==> config.mk <==
export PLATFORM = asap7
export DESIGN_NAME = fetch_sequencer_flat
export DESIGN_NICKNAME = d
export VERILOG_FILES = /design/src/rtl/fetch_sequencer_pkg.sv /design/src/rtl/fetch_sequencer_if.sv /design/src/rtl/fetch_sequencer_timeout_counter.sv /design/src/rtl/fetch_sequencer.sv /design/src/flat_wrapper.sv
export SDC_FILE = /design/constraint.sdc
export NUM_CORES = 1
export LEC_CHECK = 0
export BUFFER_PORTS_ARGS = -buffer_cell BUFx2_ASAP7_75t_R
export CORE_ASPECT_RATIO = 1.5
export CORE_MARGIN = 2.5
export CORE_UTILIZATION = 55
export CORNER = BC
export CTS_BUF_LIST = BUFx2_ASAP7_75t_R
export DETAILED_ROUTE_END_ITERATION = 10
export PLACE_DENSITY = 0.95
export SLEW_MARGIN = 20
export SYNTH_ARGS = -nofsm -noshare
export SYNTH_HDL_FRONTEND = slang
export SYNTH_SLANG_ARGS = --single-unit
==> constraint.sdc <==
# times in ps, capacitances in fF
create_clock -name clock -period 600 [get_ports clock]
set_input_delay 90 -clock clock [delete_from_list [all_inputs] [get_ports clock]]
set_output_delay 90 -clock clock [all_outputs]
set_load 10 [all_outputs]
==> src/rtl/fetch_sequencer_pkg.sv <==
// Shared types and constants for the instruction-fetch sequencer.
// Imported by the interface, the timeout counter and the top.
package fetch_sequencer_pkg;

  localparam int WORD_W                 = 32;
  localparam int DEFAULT_ADDR_W         = 9;
  localparam int DEFAULT_TIMEOUT_CYCLES = 16;
  localparam int TIMEOUT_CNT_W          = 8;

  typedef enum logic [2:0] {
    IDLE  = 3'd0,
    ADDR  = 3'd1,
    WAIT  = 3'd2,
    LATCH = 3'd3,
    HOLD  = 3'd4,
    DRAIN = 3'd5
  } fetch_state_e;

endpackage

==> src/rtl/fetch_sequencer_if.sv <==
// Bundle of PC-side, memory-side and decode-side signals of the fetch sequencer.
// master = the sequencer itself, slave = its surroundings (PC, memory, decode).
interface fetch_sequencer_if
  import fetch_sequencer_pkg::*;
#(
  parameter int ADDR_W = DEFAULT_ADDR_W
) ();

  logic              fetch_req;
  logic              flush;
  logic [WORD_W-1:0] pc_value;
  logic              inc_pc;
  logic              pc_enable;
  logic [ADDR_W-1:0] mem_addr;
  logic              mem_read;
  logic              mem_ready;
  logic [WORD_W-1:0] mem_data;
  logic [WORD_W-1:0] ir_out;
  logic              ir_valid;
  logic              ir_ack;
  logic              busy;
  logic              fetch_fault;

  modport master (
    input  fetch_req, flush, pc_value, mem_ready, mem_data, ir_ack,
    output inc_pc, pc_enable, mem_addr, mem_read, ir_out, ir_valid, busy, fetch_fault
  );

  modport slave (
    output fetch_req, flush, pc_value, mem_ready, mem_data, ir_ack,
    input  inc_pc, pc_enable, mem_addr, mem_read, ir_out, ir_valid, busy, fetch_fault
  );

endinterface

==> src/rtl/fetch_sequencer_timeout_counter.sv <==
// WAIT-state watchdog: counts consecutive WAIT cycles and flags the last allowed one.
// Only instantiated when FETCH_TIMEOUT_EN is defined.
module fetch_timeout_counter
  import fetch_sequencer_pkg::*;
#(
  parameter int TIMEOUT_CYCLES = DEFAULT_TIMEOUT_CYCLES
) (
  input  logic clock,
  input  logic clear,
  input  logic counting,
  output logic expired
);

  localparam logic [TIMEOUT_CNT_W-1:0] LAST_COUNT = TIMEOUT_CNT_W'(TIMEOUT_CYCLES - 1);

  logic [TIMEOUT_CNT_W-1:0] count;

  // Count holds the number of WAIT cycles already completed; it restarts at 0 on every WAIT entry.
  always_ff @(posedge clock or posedge clear) begin
    if (clear) begin
      count <= '0;
    end else if (!counting) begin
      count <= '0;
    end else if (!expired) begin
      count <= count + 1'b1;
    end
  end

  assign expired = counting && (count == LAST_COUNT);

endmodule

==> src/rtl/fetch_sequencer.sv <==
// Instruction-fetch controller: samples the PC, reads instruction memory, loads the IR
// and hands it to decode. Optional WAIT watchdog enabled by defining FETCH_TIMEOUT_EN.
module fetch_sequencer
  import fetch_sequencer_pkg::*;
#(
  parameter int ADDR_W         = DEFAULT_ADDR_W,
  parameter int TIMEOUT_CYCLES = DEFAULT_TIMEOUT_CYCLES
) (
  input logic               clock,
  input logic               clear,
  fetch_sequencer_if.master bus
);

  fetch_state_e state;
  fetch_state_e next_state;
  logic         sample_pc;
  logic         load_ir;
  logic         timeout_hit;
  logic         fault_q;

  // NOTE: registers use non-blocking assignments so every flop sees pre-edge values.
  always_ff @(posedge clock or posedge clear) begin
    if (clear) begin
      state <= IDLE;
    end else begin
      state <= next_state;
    end
  end

  // NOTE: next_state gets a default before the case so no path infers a latch.
  always_comb begin
    next_state = state;
    unique case (state)
      IDLE: begin
        if (bus.fetch_req && !fault_q) next_state = ADDR;
      end
      ADDR: begin
        next_state = bus.flush ? IDLE : WAIT;
      end
      WAIT: begin
        // Flush wins over both a returning read and the watchdog.
        if (bus.flush)          next_state = bus.mem_ready ? IDLE : DRAIN;
        else if (bus.mem_ready) next_state = LATCH;
        else if (timeout_hit)   next_state = IDLE;
      end
      LATCH: begin
        next_state = bus.flush ? IDLE : HOLD;
      end
      HOLD: begin
        if (bus.flush)       next_state = IDLE;
        else if (bus.ir_ack) next_state = bus.fetch_req ? ADDR : IDLE;
      end
      DRAIN: begin
        if (bus.mem_ready) next_state = IDLE;
      end
      default: next_state = IDLE;
    endcase
  end

  always_comb begin
    bus.mem_read  = (state == ADDR) || (state == WAIT);
    bus.inc_pc    = (state == LATCH);
    bus.pc_enable = (state == LATCH);
    bus.ir_valid  = (state == HOLD);
    bus.busy      = (state != IDLE);
    // ADDR is only ever entered from IDLE or HOLD, which are exactly the PC sampling points.
    sample_pc     = (next_state == ADDR);
    load_ir       = (state == WAIT) && (next_state == LATCH);
  end

  always_ff @(posedge clock or posedge clear) begin
    if (clear) begin
      bus.mem_addr <= '0;
      bus.ir_out   <= '0;
    end else begin
      if (sample_pc) bus.mem_addr <= bus.pc_value[ADDR_W-1:0];
      if (load_ir)   bus.ir_out   <= bus.mem_data;
    end
  end

`ifdef FETCH_TIMEOUT_EN
  logic counting;

  assign counting = (state == WAIT);

  fetch_timeout_counter #(
    .TIMEOUT_CYCLES(TIMEOUT_CYCLES)
  ) u_timeout (
    .clock   (clock),
    .clear   (clear),
    .counting(counting),
    .expired (timeout_hit)
  );

  // Leaving WAIT for IDLE without a flush can only mean the watchdog fired.
  always_ff @(posedge clock or posedge clear) begin
    if (clear) begin
      fault_q <= 1'b0;
    end else if ((state == WAIT) && (next_state == IDLE) && !bus.flush) begin
      fault_q <= 1'b1;
    end
  end
`else
  assign timeout_hit = 1'b0;
  assign fault_q     = 1'b0;
`endif

  assign bus.fetch_fault = fault_q;

endmodule

==> src/flat_wrapper.sv <==
// flat-port wrapper written by rule: the top's interface ports become plain ports
module fetch_sequencer_flat import fetch_sequencer_pkg::*;
#(
  parameter int ADDR_W         = DEFAULT_ADDR_W,
  parameter int TIMEOUT_CYCLES = DEFAULT_TIMEOUT_CYCLES
)
  (clock, clear, bus_fetch_req, bus_flush, bus_pc_value, bus_mem_ready, bus_mem_data, bus_ir_ack, bus_inc_pc, bus_pc_enable, bus_mem_addr, bus_mem_read, bus_ir_out, bus_ir_valid, bus_busy, bus_fetch_fault);
  fetch_sequencer_if #(.ADDR_W(ADDR_W)) bus_i ();
  input logic clock;
  input logic clear;
  input wire logic [$bits(bus_i.fetch_req)-1:0] bus_fetch_req;
  input wire logic [$bits(bus_i.flush)-1:0] bus_flush;
  input wire logic [$bits(bus_i.pc_value)-1:0] bus_pc_value;
  input wire logic [$bits(bus_i.mem_ready)-1:0] bus_mem_ready;
  input wire logic [$bits(bus_i.mem_data)-1:0] bus_mem_data;
  input wire logic [$bits(bus_i.ir_ack)-1:0] bus_ir_ack;
  output wire logic [$bits(bus_i.inc_pc)-1:0] bus_inc_pc;
  output wire logic [$bits(bus_i.pc_enable)-1:0] bus_pc_enable;
  output wire logic [$bits(bus_i.mem_addr)-1:0] bus_mem_addr;
  output wire logic [$bits(bus_i.mem_read)-1:0] bus_mem_read;
  output wire logic [$bits(bus_i.ir_out)-1:0] bus_ir_out;
  output wire logic [$bits(bus_i.ir_valid)-1:0] bus_ir_valid;
  output wire logic [$bits(bus_i.busy)-1:0] bus_busy;
  output wire logic [$bits(bus_i.fetch_fault)-1:0] bus_fetch_fault;
  assign bus_i.fetch_req = bus_fetch_req;
  assign bus_i.flush = bus_flush;
  assign bus_i.pc_value = bus_pc_value;
  assign bus_i.mem_ready = bus_mem_ready;
  assign bus_i.mem_data = bus_mem_data;
  assign bus_i.ir_ack = bus_ir_ack;
  assign bus_inc_pc = bus_i.inc_pc;
  assign bus_pc_enable = bus_i.pc_enable;
  assign bus_mem_addr = bus_i.mem_addr;
  assign bus_mem_read = bus_i.mem_read;
  assign bus_ir_out = bus_i.ir_out;
  assign bus_ir_valid = bus_i.ir_valid;
  assign bus_busy = bus_i.busy;
  assign bus_fetch_fault = bus_i.fetch_fault;
  fetch_sequencer #(.ADDR_W(ADDR_W), .TIMEOUT_CYCLES(TIMEOUT_CYCLES)) u_core (.clock(clock), .clear(clear), .bus(bus_i));
endmodule
-- Word level (Yosys, flattened, before mapping)
Cells that the tools add are included.
Widths: inputs -> output; s select.
- input port bits: 70
- bits in registers: 44
- reductions and logical operators: 4
- multiplexer cells: 11
- eq/ne operators: 7
- operators with widths (operator ; number):
    $mux 3 ; 8
    $pmux 3 s6 ; 1
    $eq 3x2->1 const B ; 3
    $eq 3x1->1 const B ; 2
    $eq 3x3->1 const B ; 2
    $logic_not 3->1 ; 1
    $reduce_bool 3->1 ; 1
    $mux 2 ; 1
    $logic_and 1x1->1 ; 1
    $logic_or 1x1->1 ; 1
    $mux 1 ; 1

-- Longest topological paths before layout
Gate-level depths: netlist of the first run.
- depth after elaboration: 6
- depth in mapped cells: 8
- mapped depth without buffers: 5

-- Worst setup path after synthesis of the first run
OpenSTA, ideal clock, no wires.
- path kind: reg2out
- start point: register u_core.state[0]
- end point: output bus_pc_enable
- data required time: 510.0 ps
- path buffers: 2
- cell stages (with the launch flop): 5
- slack: 350.0 ps
- arrival time: 160.0 ps
- cells stage by stage: DFFASRHQNx1 > BUFx6f > INVx1 > AND3x1 > BUFx2
- word-level cells in the longest chain between the ends: 1
- RTL lines (element ; RTL line ; RTL):
    from (decl) ; fetch_sequencer.sv:14 ; fetch_state_e state;
    from (signal assigned) ; fetch_sequencer.sv:26 ; state <= next_state;
    $eq 3x2->1 ; n/a ;
    to (decl) ; flat_wrapper.sv:18 ; output wire logic [$bits(bus_i.pc_enable)-1:0] bus_pc_enable;
Every way passes these cells.

-- Final worst setup path of the first run
- start point: register u_core.state[0]
- end point: register, netlist name u_core.bus.ir_out[15]
- word-level cells in the longest chain between the ends: 5
- elaborated cells between the ends (all ways): 15
- RTL lines (element ; RTL line ; RTL):
    $mux 3, on equally long branches ; fetch_sequencer.sv:51, fetch_sequencer.sv:43 ;
    $mux 3, on equally long branches ; fetch_sequencer.sv:50, fetch_sequencer.sv:42 ;
    $pmux 3 s6 ; fetch_sequencer.sv:33 ; unique case (state)
    $eq 3x2->1 ; fetch_sequencer.sv:68 ; load_ir = (state == WAIT) && (next_state == LATCH);
    $logic_and 1x1->1 * ; fetch_sequencer.sv:68 ;
Mark *: on every way between the ends. The rest lies on a longest branch, timed or not.
A chain may end at the register's enable or synchronous reset.

==> flow_metrics.env, run 1 <==
export IMPL_place_congestion=0.540
export IMPL_grt_first_pass_wirelength_um=1310
export IMPL_synth_xor_area_share_pct=0.464
export IMPL_clock_latency_ps=40
export IMPL_hold_path_depth=1
export IMPL_crit_chain="NAND2x2 > OR4x1 > AND3x2 > AOI21x1 > BUFx10 > OA21x2"
export IMPL_tightest_slew_ps=179
export IMPL_die_h_um=15.1
export IMPL_netlist_area_leader_share_pct=44.3
export IMPL_cpPeakStageDelay_ps=80
export IMPL_cp_top_family="simple AND/OR/NAND/NOR gates"
export IMPL_reg2reg_slack_ps=278
export IMPL_synthAdderAreaFrac_pct=0
export IMPL_cts_made_buffers=5
export IMPL_fill_cells=338
export IMPL_nets=423
export IMPL_hold_path_end="u_core.bus.mem_addr[0]"
export IMPL_grt_start_max_net_pins=45
export IMPL_p_leak_uw=0.0203
export IMPL_synth_compound_area_share_pct=38.1
export IMPL_min_period_over_period_pct=53.7
export IMPL_ys_flop_type="DFFASRHQNx1"
export IMPL_vias=2503
export IMPL_rows=36
export IMPL_overflow=0
export IMPL_dp_final_hpwl_um=709
export IMPL_core_area_um2=65.1
export IMPL_synth_seq_cells=44
export IMPL_avgSynthCellArea_um2=0.164
export IMPL_ctsHoldBuffers=0
export IMPL_clock_skew_ps=4.37
export IMPL_post_cts_setup_buffers=0
export IMPL_cp_arrival_ps=359
export IMPL_place_area_um2=46.7
export IMPL_die_w_um=11.8
export IMPL_synthSimpleGateAreaFrac_pct=4.76
export IMPL_yosysUniqueCellTypes=27
export IMPL_finalSetupViolations=0
export IMPL_status="finished, final reports clean"
export IMPL_fin_area_um2=47.3
export IMPL_netlist_area_um2=37.7
export IMPL_crit_path_end_kind="flop"
export IMPL_fin_setup_tns_ps=0
export IMPL_cts_sinks=44
export IMPL_drc_errors=0
export IMPL_rsz0062_at_grt="false"
export IMPL_worstRegToRegCells=6
export IMPL_drive_above_1_share_pct=49.4
export IMPL_cp_start_kind="flop"
export IMPL_critPathLaunch="u_core.state[0]"
export IMPL_path_max_fanout=44
export IMPL_path_class="reg2reg"
export IMPL_area_growth_pct=25.4
export IMPL_drtIter0Drc=60
export IMPL_hold_viol=0
export IMPL_slew_violations=0
export IMPL_ir_worst_vdd_v=0.00326
export IMPL_whs_ps=39.6
export IMPL_relSlewSlack_pct=44.0
export IMPL_async_flop_share_pct=100
export IMPL_period_minus_slack_ps=322
export IMPL_critical_path_required_ps=636
export IMPL_worstHoldPathType="reg2reg"
export IMPL_final_core_util_pct=72.6
export IMPL_synth_most_common_cell="INVx1"
export IMPL_power_per_cell_area_nw_per_um2=16800
export IMPL_synth_seq_area_share_pct=44.3
export IMPL_antenna_cells=0
export IMPL_cts_clk_slew_worst_paths_ps=30
export IMPL_ys_top_cells_by_count="INVx1 (51), DFFASRHQNx1 (44), AO211x2 (32), OA21x2 (32), AOI21x1 (10)"
export IMPL_max_freq_ghz=3.10
export IMPL_htree_levels=2
export IMPL_reg2reg_from="u_core.state[0]"
export IMPL_crit_slowest_cell="DFFASRHQNx1"
export IMPL_dieArea_um2=178
export IMPL_ctsResizeCount=0
export IMPL_worst_hold_startpoint="u_core.bus.mem_addr[0]"
export IMPL_ant_nets=0
export IMPL_synth_comb_area_leader="compound AO/OA/AOI/OAI gates"
export IMPL_critPathBufInv=1
export IMPL_syn_inst=230
export IMPL_synth_largest_area_cell="DFFASRHQNx1"
export IMPL_drt_wl_total_um=866
export IMPL_cts_buffer_depth=2
export IMPL_ios=117
export IMPL_grt_pass1_vias=2519
export IMPL_rr_endpoint="u_core.bus.ir_out[15]"
export IMPL_start_util_pct=57.9
export IMPL_dr_pass1_iters=3
export IMPL_yosys_top_cells_area="DFFASRHQNx1 (44%), AO211x2 (20%), OA21x2 (8.7%)"
export IMPL_grt_use_total_pct=5.88
export IMPL_viasPerCell=5.88
export IMPL_io_buffers=92
export IMPL_dp_cells=418
export IMPL_cts_tree="built"
export IMPL_avgRoutedWirePerCell_um=2.03
export IMPL_cts_root_buf="BUFx2"
export IMPL_final_cells=426
export IMPL_ys_warn_count=1
export IMPL_cap_violations=0
[layout make-up]
class	instances	area (um^2)	share of cell area (%)
multi-input combinational	110	16.3	34.5
timing repair buffer	96	7.41	15.7
sequential	44	16.7	35.3
clock inverter	3	0.190	0.401
tie	45	1.97	4.17
tap	72	2.10	4.44
inverter	51	2.23	4.72
clock buffer	5	0.365	0.771
[metal layers]
| metal | GRT usage (%) | wire length [um] |
|---|---|---|
| M4 | 3.43 | 95 |
| M7 | 0 | 0 |
| M5 | 5.10 | 121 |
| M3 | 12.0 | 419 |
| M6 | 0 | 0 |
| M2 | 8.64 | 230 |
[registers in the layout, indices dropped and copies added, names as in the netlist]
register and cells:
u_core.bus.ir_out 32, u_core.state 3, u_core.bus.mem_addr 9
[kinds of logic after synthesis]
family	Yosys count
other	2
AO/OA/AOI/OAI	90
flip-flops	44
XOR/XNOR	1
AND/OR/NAND/NOR	19
buffers and inverters	74
[through the flow]
step / worst slack, ps / power (uW)
6_report: 278 / 796
5_1_grt: 270 / 821
4_1_cts: 283 / 803
3_5_place_dp: 257 / 755
3_3_place_gp: 235 / 746
2_1_floorplan: 350 / 681
[how the worst max path moves through the flow]
stage,cells past startpoint,endpoint,slack [ps]
after global placement,6,u_core.bus.ir_out[15],235
final,6,u_core.bus.ir_out[15],278
after floorplan,4,bus_pc_enable,350
after CTS,6,u_core.bus.ir_out[21],283
after global routing,6,u_core.bus.ir_out[15],270
after detailed placement,7,u_core.bus.ir_out[16],257
[worst register-to-register path: stages (launching register included)]
cell and delay [ps]:
DFFASRHQNx1 80, NAND2x2 25, OR4x1 16, AND3x2 73, AOI21x1 62, BUFx10 37
OA21x2 25
[cells in the final DEF (no fill, tap or decap), types with 3 or more instances in the layout]
master       count
BUFx2           97
INVx1           51
DFFASRHQNx1     44
TIEHIx1         44
AO211x2         32
OA21x2          32
AOI21x1         10
AOI211x1         9
NOR2x1           4
AND3x1           3
NAND2x1          3
BUFx10           3
[report_power, final]
group | switching, uW | total (uW) | leakage, uW | internal (uW)
registers | 31.6 | 229 | 0.00534 | 197
logic | 359 | 518 | 0.0147 | 158
clock network | 35.6 | 49.1 | 0.000332 | 13.4
total | 427 | 796 | 0.0203 | 369
Power figures use the tool's default switching activity.
==> run 2, diff against run 1 <==
--- a/config.mk
+++ b/config.mk
@@ -5,14 +5,15 @@
 export SDC_FILE = /design/constraint.sdc
 export NUM_CORES = 1
 export LEC_CHECK = 0
+export ABC_AREA = 1
 export BUFFER_PORTS_ARGS = -buffer_cell BUFx2_ASAP7_75t_R
 export CORE_ASPECT_RATIO = 1.5
 export CORE_MARGIN = 2.5
-export CORE_UTILIZATION = 55
+export CORE_UTILIZATION = 46
 export CORNER = BC
 export CTS_BUF_LIST = BUFx2_ASAP7_75t_R
 export DETAILED_ROUTE_END_ITERATION = 10
-export PLACE_DENSITY = 0.95
+export PLACE_DENSITY = 0.9
 export SLEW_MARGIN = 20
 export SYNTH_ARGS = -nofsm -noshare
 export SYNTH_HDL_FRONTEND = slang
==> constraint.sdc (replaced) <==
# times in ps, capacitances in fF
create_clock -name clock -period 260 [get_ports clock]
set_input_delay 39 -clock clock [delete_from_list [all_inputs] [get_ports clock]]
set_output_delay 39 -clock clock [all_outputs]
set_load 10 [all_outputs]
==> flow_metrics.env, run 2 <==
export IMPL_status="finished, final reports clean"
export IMPL_final_core_util_pct=60.7
export IMPL_finalSetupViolations=0
export IMPL_crit_end="u_core.bus.ir_out[1]"
export IMPL_avgRoutedWirePerCell_um=1.64
export IMPL_reg2reg_from="u_core.state[2]"
export IMPL_core_area_um2=74.5
export IMPL_seq_area_um2=16.7
export IMPL_place_area_um2=44.7
export IMPL_path_max_fanout=30
export IMPL_start_util_pct=47.4
export IMPL_final_cells=470
export IMPL_place_congestion=0.540
export IMPL_cp_arrival_ps=261
export IMPL_dieArea_um2=191
export IMPL_crit_path_end_kind="flop"
export IMPL_clkPwrFrac_pct=6.6
export IMPL_cp_start_kind="flop"
export IMPL_p_leak_uw=0.0192
export IMPL_grt_first_pass_wirelength_um=1220
export IMPL_cts_sinks=44
export IMPL_grt_pass1_vias=2460
export IMPL_synth_largest_area_cell="DFFASRHQNx1"
export IMPL_drive_above_1_share_pct=31.4
export IMPL_power_per_cell_area_nw_per_um2=36900
export IMPL_clock_skew_ps=3.19
export IMPL_min_period_over_period_pct=90.4
export IMPL_vias=2363
export IMPL_grt_use_total_pct=5.03
export IMPL_comb_power_share_pct=66.2
export IMPL_async_flop_share_pct=100
export IMPL_viasPerCell=5.03
export IMPL_rr_endpoint="u_core.bus.ir_out[1]"
export IMPL_post_cts_setup_buffers=0
export IMPL_die_h_um=15.7
export IMPL_worstHoldPathType="in2reg"
export IMPL_rsz0062_at_grt="false"
export IMPL_critPathLaunch="u_core.state[2]"
export IMPL_synth_seq_area_share_pct=47.2
export IMPL_cts_buffer_depth=2
export IMPL_mostFrequentLayoutCells="BUFx2 (98), INVx1 (86), OAI21x1 (53), DFFASRHQNx1 (44), TIEHIx1 (44)"
export IMPL_top_regs="u_core.bus.ir_out x32, u_core.bus.mem_addr x9, u_core.state x3"
export IMPL_cts_clk_slew_worst_paths_ps=30
export IMPL_cts_made_buffers=5
export IMPL_netlist_area_leader_share_pct=47.2
export IMPL_nets=462
export IMPL_synthAdderAreaFrac_pct=0
export IMPL_yosys_top_cells_area="DFFASRHQNx1 (47%), OAI21x1 (17%), INVx1 (11%)"
export IMPL_synthSimpleGateAreaFrac_pct=17.3
export IMPL_ys_warn_count=1
export IMPL_netlist_area_um2=35.3
export IMPL_ios=117
export IMPL_worstRegToRegCells=8
export IMPL_internal_power_uw=719
export IMPL_ctsHoldBuffers=0
export IMPL_fin_setup_tns_ps=0
export IMPL_syn_inst=259
export IMPL_synth_xor_area_share_pct=0
export IMPL_sequentialPowerShare_pct=27.2
export IMPL_ys_flop_type="DFFASRHQNx1"
export IMPL_avgSynthCellArea_um2=0.136
export IMPL_ir_worst_vdd_v=0.00852
export IMPL_period_minus_slack_ps=235
export IMPL_drc_errors=0
export IMPL_dr_pass1_iters=4
export IMPL_antenna_cells=0
export IMPL_rows=39
export IMPL_top_register="u_core.bus.ir_out"
export IMPL_cts_root_buf="BUFx2"
export IMPL_slew_violations=0
export IMPL_relSlewSlack_pct=68.9
export IMPL_clock_latency_ps=39
export IMPL_grt_start_max_net_pins=45
export IMPL_fill_cells=419
export IMPL_synth_comb_area_leader="compound AO/OA/AOI/OAI gates"
export IMPL_power_switching_uw=951
export IMPL_yosysUniqueCellTypes=21
export IMPL_critical_path_required_ps=286
export IMPL_synth_compound_area_share_pct=18.5
export IMPL_htree_levels=2
export IMPL_fin_area_um2=45.2
export IMPL_overflow=0
export IMPL_drtIter0Drc=37
export IMPL_dp_cells=463
export IMPL_ctsResizeCount=0
export IMPL_io_buffers=92
export IMPL_max_freq_ghz=4.25
export IMPL_dp_final_hpwl_um=661
export IMPL_cap_violations=0
export IMPL_reg2reg_slack_ps=25
export IMPL_drt_wl_total_um=769
export IMPL_area_growth_pct=27.9
export IMPL_synth_most_common_cell="INVx1"
export IMPL_final_common_cell="BUFx2"
export IMPL_switching_share_pct=57.0
export IMPL_hold_viol=0
export IMPL_ys_top_cells_by_count="INVx1 (86), OAI21x1 (53), DFFASRHQNx1 (44)"
export IMPL_cts_tree="built"
export IMPL_synth_seq_cells=44
export IMPL_path_class="reg2reg"
export IMPL_multi_input_area_um2=12.6
export IMPL_ant_nets=0
export IMPL_largest_reg_flops=32
export IMPL_tightest_slew_ps=99.6
export IMPL_die_w_um=12.2
-- run 2: cell count changes in the layout (fill, tap and decap cells not counted), sizes merged, moves of 4 or more --
cell    previous run  this run
OAI21              2        53
NAND2              4        42
AOI211             9         0
OA21              32         0
AO211             32         0
INV               54        91
AOI21             10         3
NOR2               4         8
AND3               4         0
-- run 2: how the worst min path moves through the flow --
stage / startpoint / cells after the start / slack (ps) / end
floorplan: bus_mem_data[0] / 2 / 40 / u_core.bus.ir_out[0]
detailed placement: u_core.bus.mem_addr[6] / 3 / 45 / u_core.bus.mem_addr[6]
CTS: bus_mem_data[21] / 3 / 5 / u_core.bus.ir_out[21]
global route: bus_mem_data[21] / 3 / 3 / u_core.bus.ir_out[21]
global placement: u_core.bus.mem_addr[4] / 3 / 44 / u_core.bus.mem_addr[4]
finish: bus_mem_data[21] / 3 / 5 / u_core.bus.ir_out[21]
-- run 2: cell type report --
type | instances | area share, %
well taps | 78 | 5.03
tie cells | 45 | 4.35
multi-input cells | 111 | 28.0
inverters | 90 | 9.00
clock inverters | 1 | 0.129
repair buffers | 95 | 15.7
clock buffers | 6 | 0.967
flip-flops and latches | 44 | 36.9
-- run 2: power groups by stage --
stage | Clock (uW) | Sequential [uW] | Combinational (uW)
5_1_grt | 121 | 461 | 1150
2_1_floorplan | 0 | 443 | 980
4_1_cts | 114 | 456 | 1120
3_3_place_gp | 0 | 462 | 1100
6_report | 111 | 455 | 1110
3_5_place_dp | 0 | 464 | 1120
-- run 2: logic make-up after synthesis --
family	Yosys count
buf+inv	102
flops	44
simple gates	55
compound gates	56
other cells	2
-- run 2: metrics by stage --
| step | setup slack (ps) | hold WS (ps) | power (uW) |
|---|---|---|---|
| after global placement | 35.2 | 44.3 | 1570 |
| after global routing | 13.5 | 2.87 | 1730 |
| after detailed placement | 30.9 | 44.7 | 1580 |
| final | 24.9 | 4.75 | 1670 |
| after floorplan | 54.2 | 39.6 | 1420 |
| after CTS | 25.9 | 4.72 | 1690 |
-- run 2: metal layers --
| metal | track usage [%] | up-vias | wire length (um) |
|---|---|---|---|
| M1 | - | 951 | - |
| M2 | 7.34 | 1203 | 206 |
| M3 | 10.2 | 141 | 363 |
| M4 | 2.87 | 68 | 85 |
| M5 | 4.56 | 0 | 114 |
| M6 | 0 | 0 | 0 |
| M7 | 0 | - | 0 |
-- run 2: worst max-delay path, stage by stage, from the launching register on --
cell and delay (ps):
DFFASRHQNx1 67, NAND2x1 21, NOR2x1 18, NAND2x1 16
AOI21x1 16, OAI21x1 18, BUFx6f 28, NAND2x2 11
OAI21x1 7
==> run 3, diff against run 2 <==
--- a/config.mk
+++ b/config.mk
@@ -5,7 +5,7 @@
 export SDC_FILE = /design/constraint.sdc
 export NUM_CORES = 1
 export LEC_CHECK = 0
-export ABC_AREA = 1
+export ABC_CLOCK_PERIOD_IN_PS = 260
 export BUFFER_PORTS_ARGS = -buffer_cell BUFx2_ASAP7_75t_R
 export CORE_ASPECT_RATIO = 1.5
 export CORE_MARGIN = 2.5
@@ -13,7 +13,8 @@
 export CORNER = BC
 export CTS_BUF_LIST = BUFx2_ASAP7_75t_R
 export DETAILED_ROUTE_END_ITERATION = 10
-export PLACE_DENSITY = 0.9
+export GPL_TIMING_DRIVEN = 1
+export PLACE_DENSITY = 0.89
 export SLEW_MARGIN = 20
 export SYNTH_ARGS = -nofsm -noshare
 export SYNTH_HDL_FRONTEND = slang
==> flow_metrics.env, run 3 (synthesized netlist as in run 1, its figures left out) <==
export IMPL_ant_nets=0
export IMPL_wl_m4_um=86
export IMPL_worstRegToRegCells=6
export IMPL_tightest_slew_ps=115
export IMPL_place_congestion=0.541
export IMPL_antenna_cells=0
export IMPL_seq_area_um2=16.7
export IMPL_io_buffers=92
export IMPL_clock_skew_ps=2.83
export IMPL_hold_path_depth=3
export IMPL_area_growth_pct=26.3
export IMPL_largest_reg_flops=32
export IMPL_cp_arrival_ps=265
export IMPL_place_ws_ps=32.6
export IMPL_viasPerCell=5.91
export IMPL_cts_sinks=44
export IMPL_drtIter0Drc=63
export IMPL_start_util_pct=47.5
export IMPL_vias=2588
export IMPL_drt_wl_total_um=899
export IMPL_crit_chain="INVx1 > AND4x1 > OAI21x1 > BUFx3 > AO211x2 > OA21x2"
export IMPL_dieArea_um2=199
export IMPL_final_common_cell="BUFx2"
export IMPL_hold_viol=0
export IMPL_layout_setup_ws_ps=21.9
export IMPL_grt_use_total_pct=5.49
export IMPL_reg2reg_from="u_core.state[2]"
export IMPL_top_register="u_core.bus.ir_out"
export IMPL_dr_pass1_iters=2
export IMPL_finalSetupViolations=0
export IMPL_worstHoldPathType="in2reg"
export IMPL_overflow=0
export IMPL_cp_start_kind="flop"
export IMPL_grt_start_max_net_pins=45
export IMPL_power_per_cell_area_nw_per_um2=38700
export IMPL_avgRoutedWirePerCell_um=2.05
export IMPL_multi_input_area_um2=16.3
export IMPL_die_w_um=12.4
export IMPL_top_regs="u_core.bus.ir_out x32, u_core.bus.mem_addr x9, u_core.state x3"
export IMPL_cts_root_buf="BUFx2"
export IMPL_grt_first_pass_wirelength_um=1370
export IMPL_cpPeakStageDelay_ps=69
export IMPL_min_period_over_period_pct=91.6
export IMPL_cts_tree="built"
export IMPL_status="finished, final reports clean"
export IMPL_clock_latency_ps=39
export IMPL_nets=430
export IMPL_hold_path_end="u_core.bus.mem_addr[5]"
export IMPL_htree_levels=2
export IMPL_grt_pass1_vias=2692
export IMPL_path_max_fanout=26
export IMPL_ctsResizeCount=0
export IMPL_cts_made_buffers=5
export IMPL_crit_path_end_kind="flop"
export IMPL_fin_total_pwr_uw=1840
export IMPL_cap_violations=0
export IMPL_max_freq_ghz=4.20
export IMPL_dp_final_hpwl_um=738
export IMPL_die_h_um=16.1
export IMPL_routedLengthm2_um=231
export IMPL_fill_cells=397
export IMPL_cts_clk_slew_worst_paths_ps=25
export IMPL_ctsHoldBuffers=0
export IMPL_ios=117
export IMPL_post_cts_setup_buffers=0
export IMPL_ir_worst_vdd_v=0.00916
export IMPL_reg2reg_slack_ps=22
export IMPL_critPathBufInv=2
export IMPL_period_minus_slack_ps=238
export IMPL_cp_top_family="compound AO/OA/AOI/OAI gates"
export IMPL_fin_setup_tns_ps=0
export IMPL_core_area_um2=79.3
export IMPL_mostFrequentLayoutCells="BUFx2 (97), INVx1 (51), DFFASRHQNx1 (44), TIEHIx1 (44)"
export IMPL_rsz0062_at_grt="false"
export IMPL_cts_buffer_depth=2
export IMPL_relSlewSlack_pct=64.1
export IMPL_critical_path_required_ps=287
export IMPL_slew_violations=0
export IMPL_crit_slowest_cell="DFFASRHQNx1"
export IMPL_rows=40
export IMPL_path_class="reg2reg"
export IMPL_drive_above_1_share_pct=50.0
export IMPL_drc_errors=0
export IMPL_worst_hold_startpoint="bus_pc_value[5]"
export IMPL_rr_endpoint="u_core.bus.ir_out[14]"
export IMPL_routed_top_layer="M5"
export IMPL_dr_wl_m3_um=419
export IMPL_p_leak_uw=0.0206
-- run 3: stage by stage --
step           util [%]  cell area, um^2  instances  hold slack (ps)
6_report           60.0             47.6        438             9.55
5_1_grt            60.0             47.6        438             7.20
4_1_cts            60.0             47.6        438             8.31
3_5_place_dp       59.6             47.3        433             39.8
3_3_place_gp       59.6             47.3        433             39.1
2_1_floorplan         -             39.6        273             38.1
-- run 3: worst register-to-register path: stages, from the launching register on --
cell,delay [ps]
DFFASRHQNx1,69
INVx1,20
AND4x1,17
OAI21x1,20
BUFx3,41
AO211x2,42
OA21x2,16
-- run 3: power by group --
part / internal, uW / switching, uW / total [uW]
registers: 455 / 68.6 / 524
clock network: 26.3 / 72.5 / 98.8
logic: 379 / 841 / 1220
-- run 3: layout make-up --
| class | count | share of cell area [%] |
|---|---|---|
| clock buffer | 5 | 0.765 |
| inverter | 51 | 4.68 |
| multi-input combinational | 110 | 34.3 |
| sequential | 44 | 35.0 |
| tap | 80 | 4.90 |
| tie | 45 | 4.13 |
| timing repair buffer | 103 | 16.2 |
-- run 3: worst max-delay path by stage --
stage | from | end | slack, ps | cells after the start
6_report | u_core.state[2] | u_core.bus.ir_out[14] | 22 | 6
4_1_cts | u_core.state[0] | bus_inc_pc | 23 | 4
3_5_place_dp | u_core.state[2] | u_core.bus.ir_out[27] | 33 | 6
5_1_grt | u_core.state[2] | u_core.bus.ir_out[14] | 13 | 6
2_1_floorplan | u_core.state[0] | bus_pc_enable | 61 | 4
3_3_place_gp | u_core.state[2] | u_core.bus.ir_out[24] | 35 | 6
-- run 3: layer usage --
layer,vias to the layer above,GRT usage (%)
M3,162,10.6
M6,0,0
M1,970,-
M2,1373,8.33
M4,83,2.23
M5,0,6.06
M7,-,0
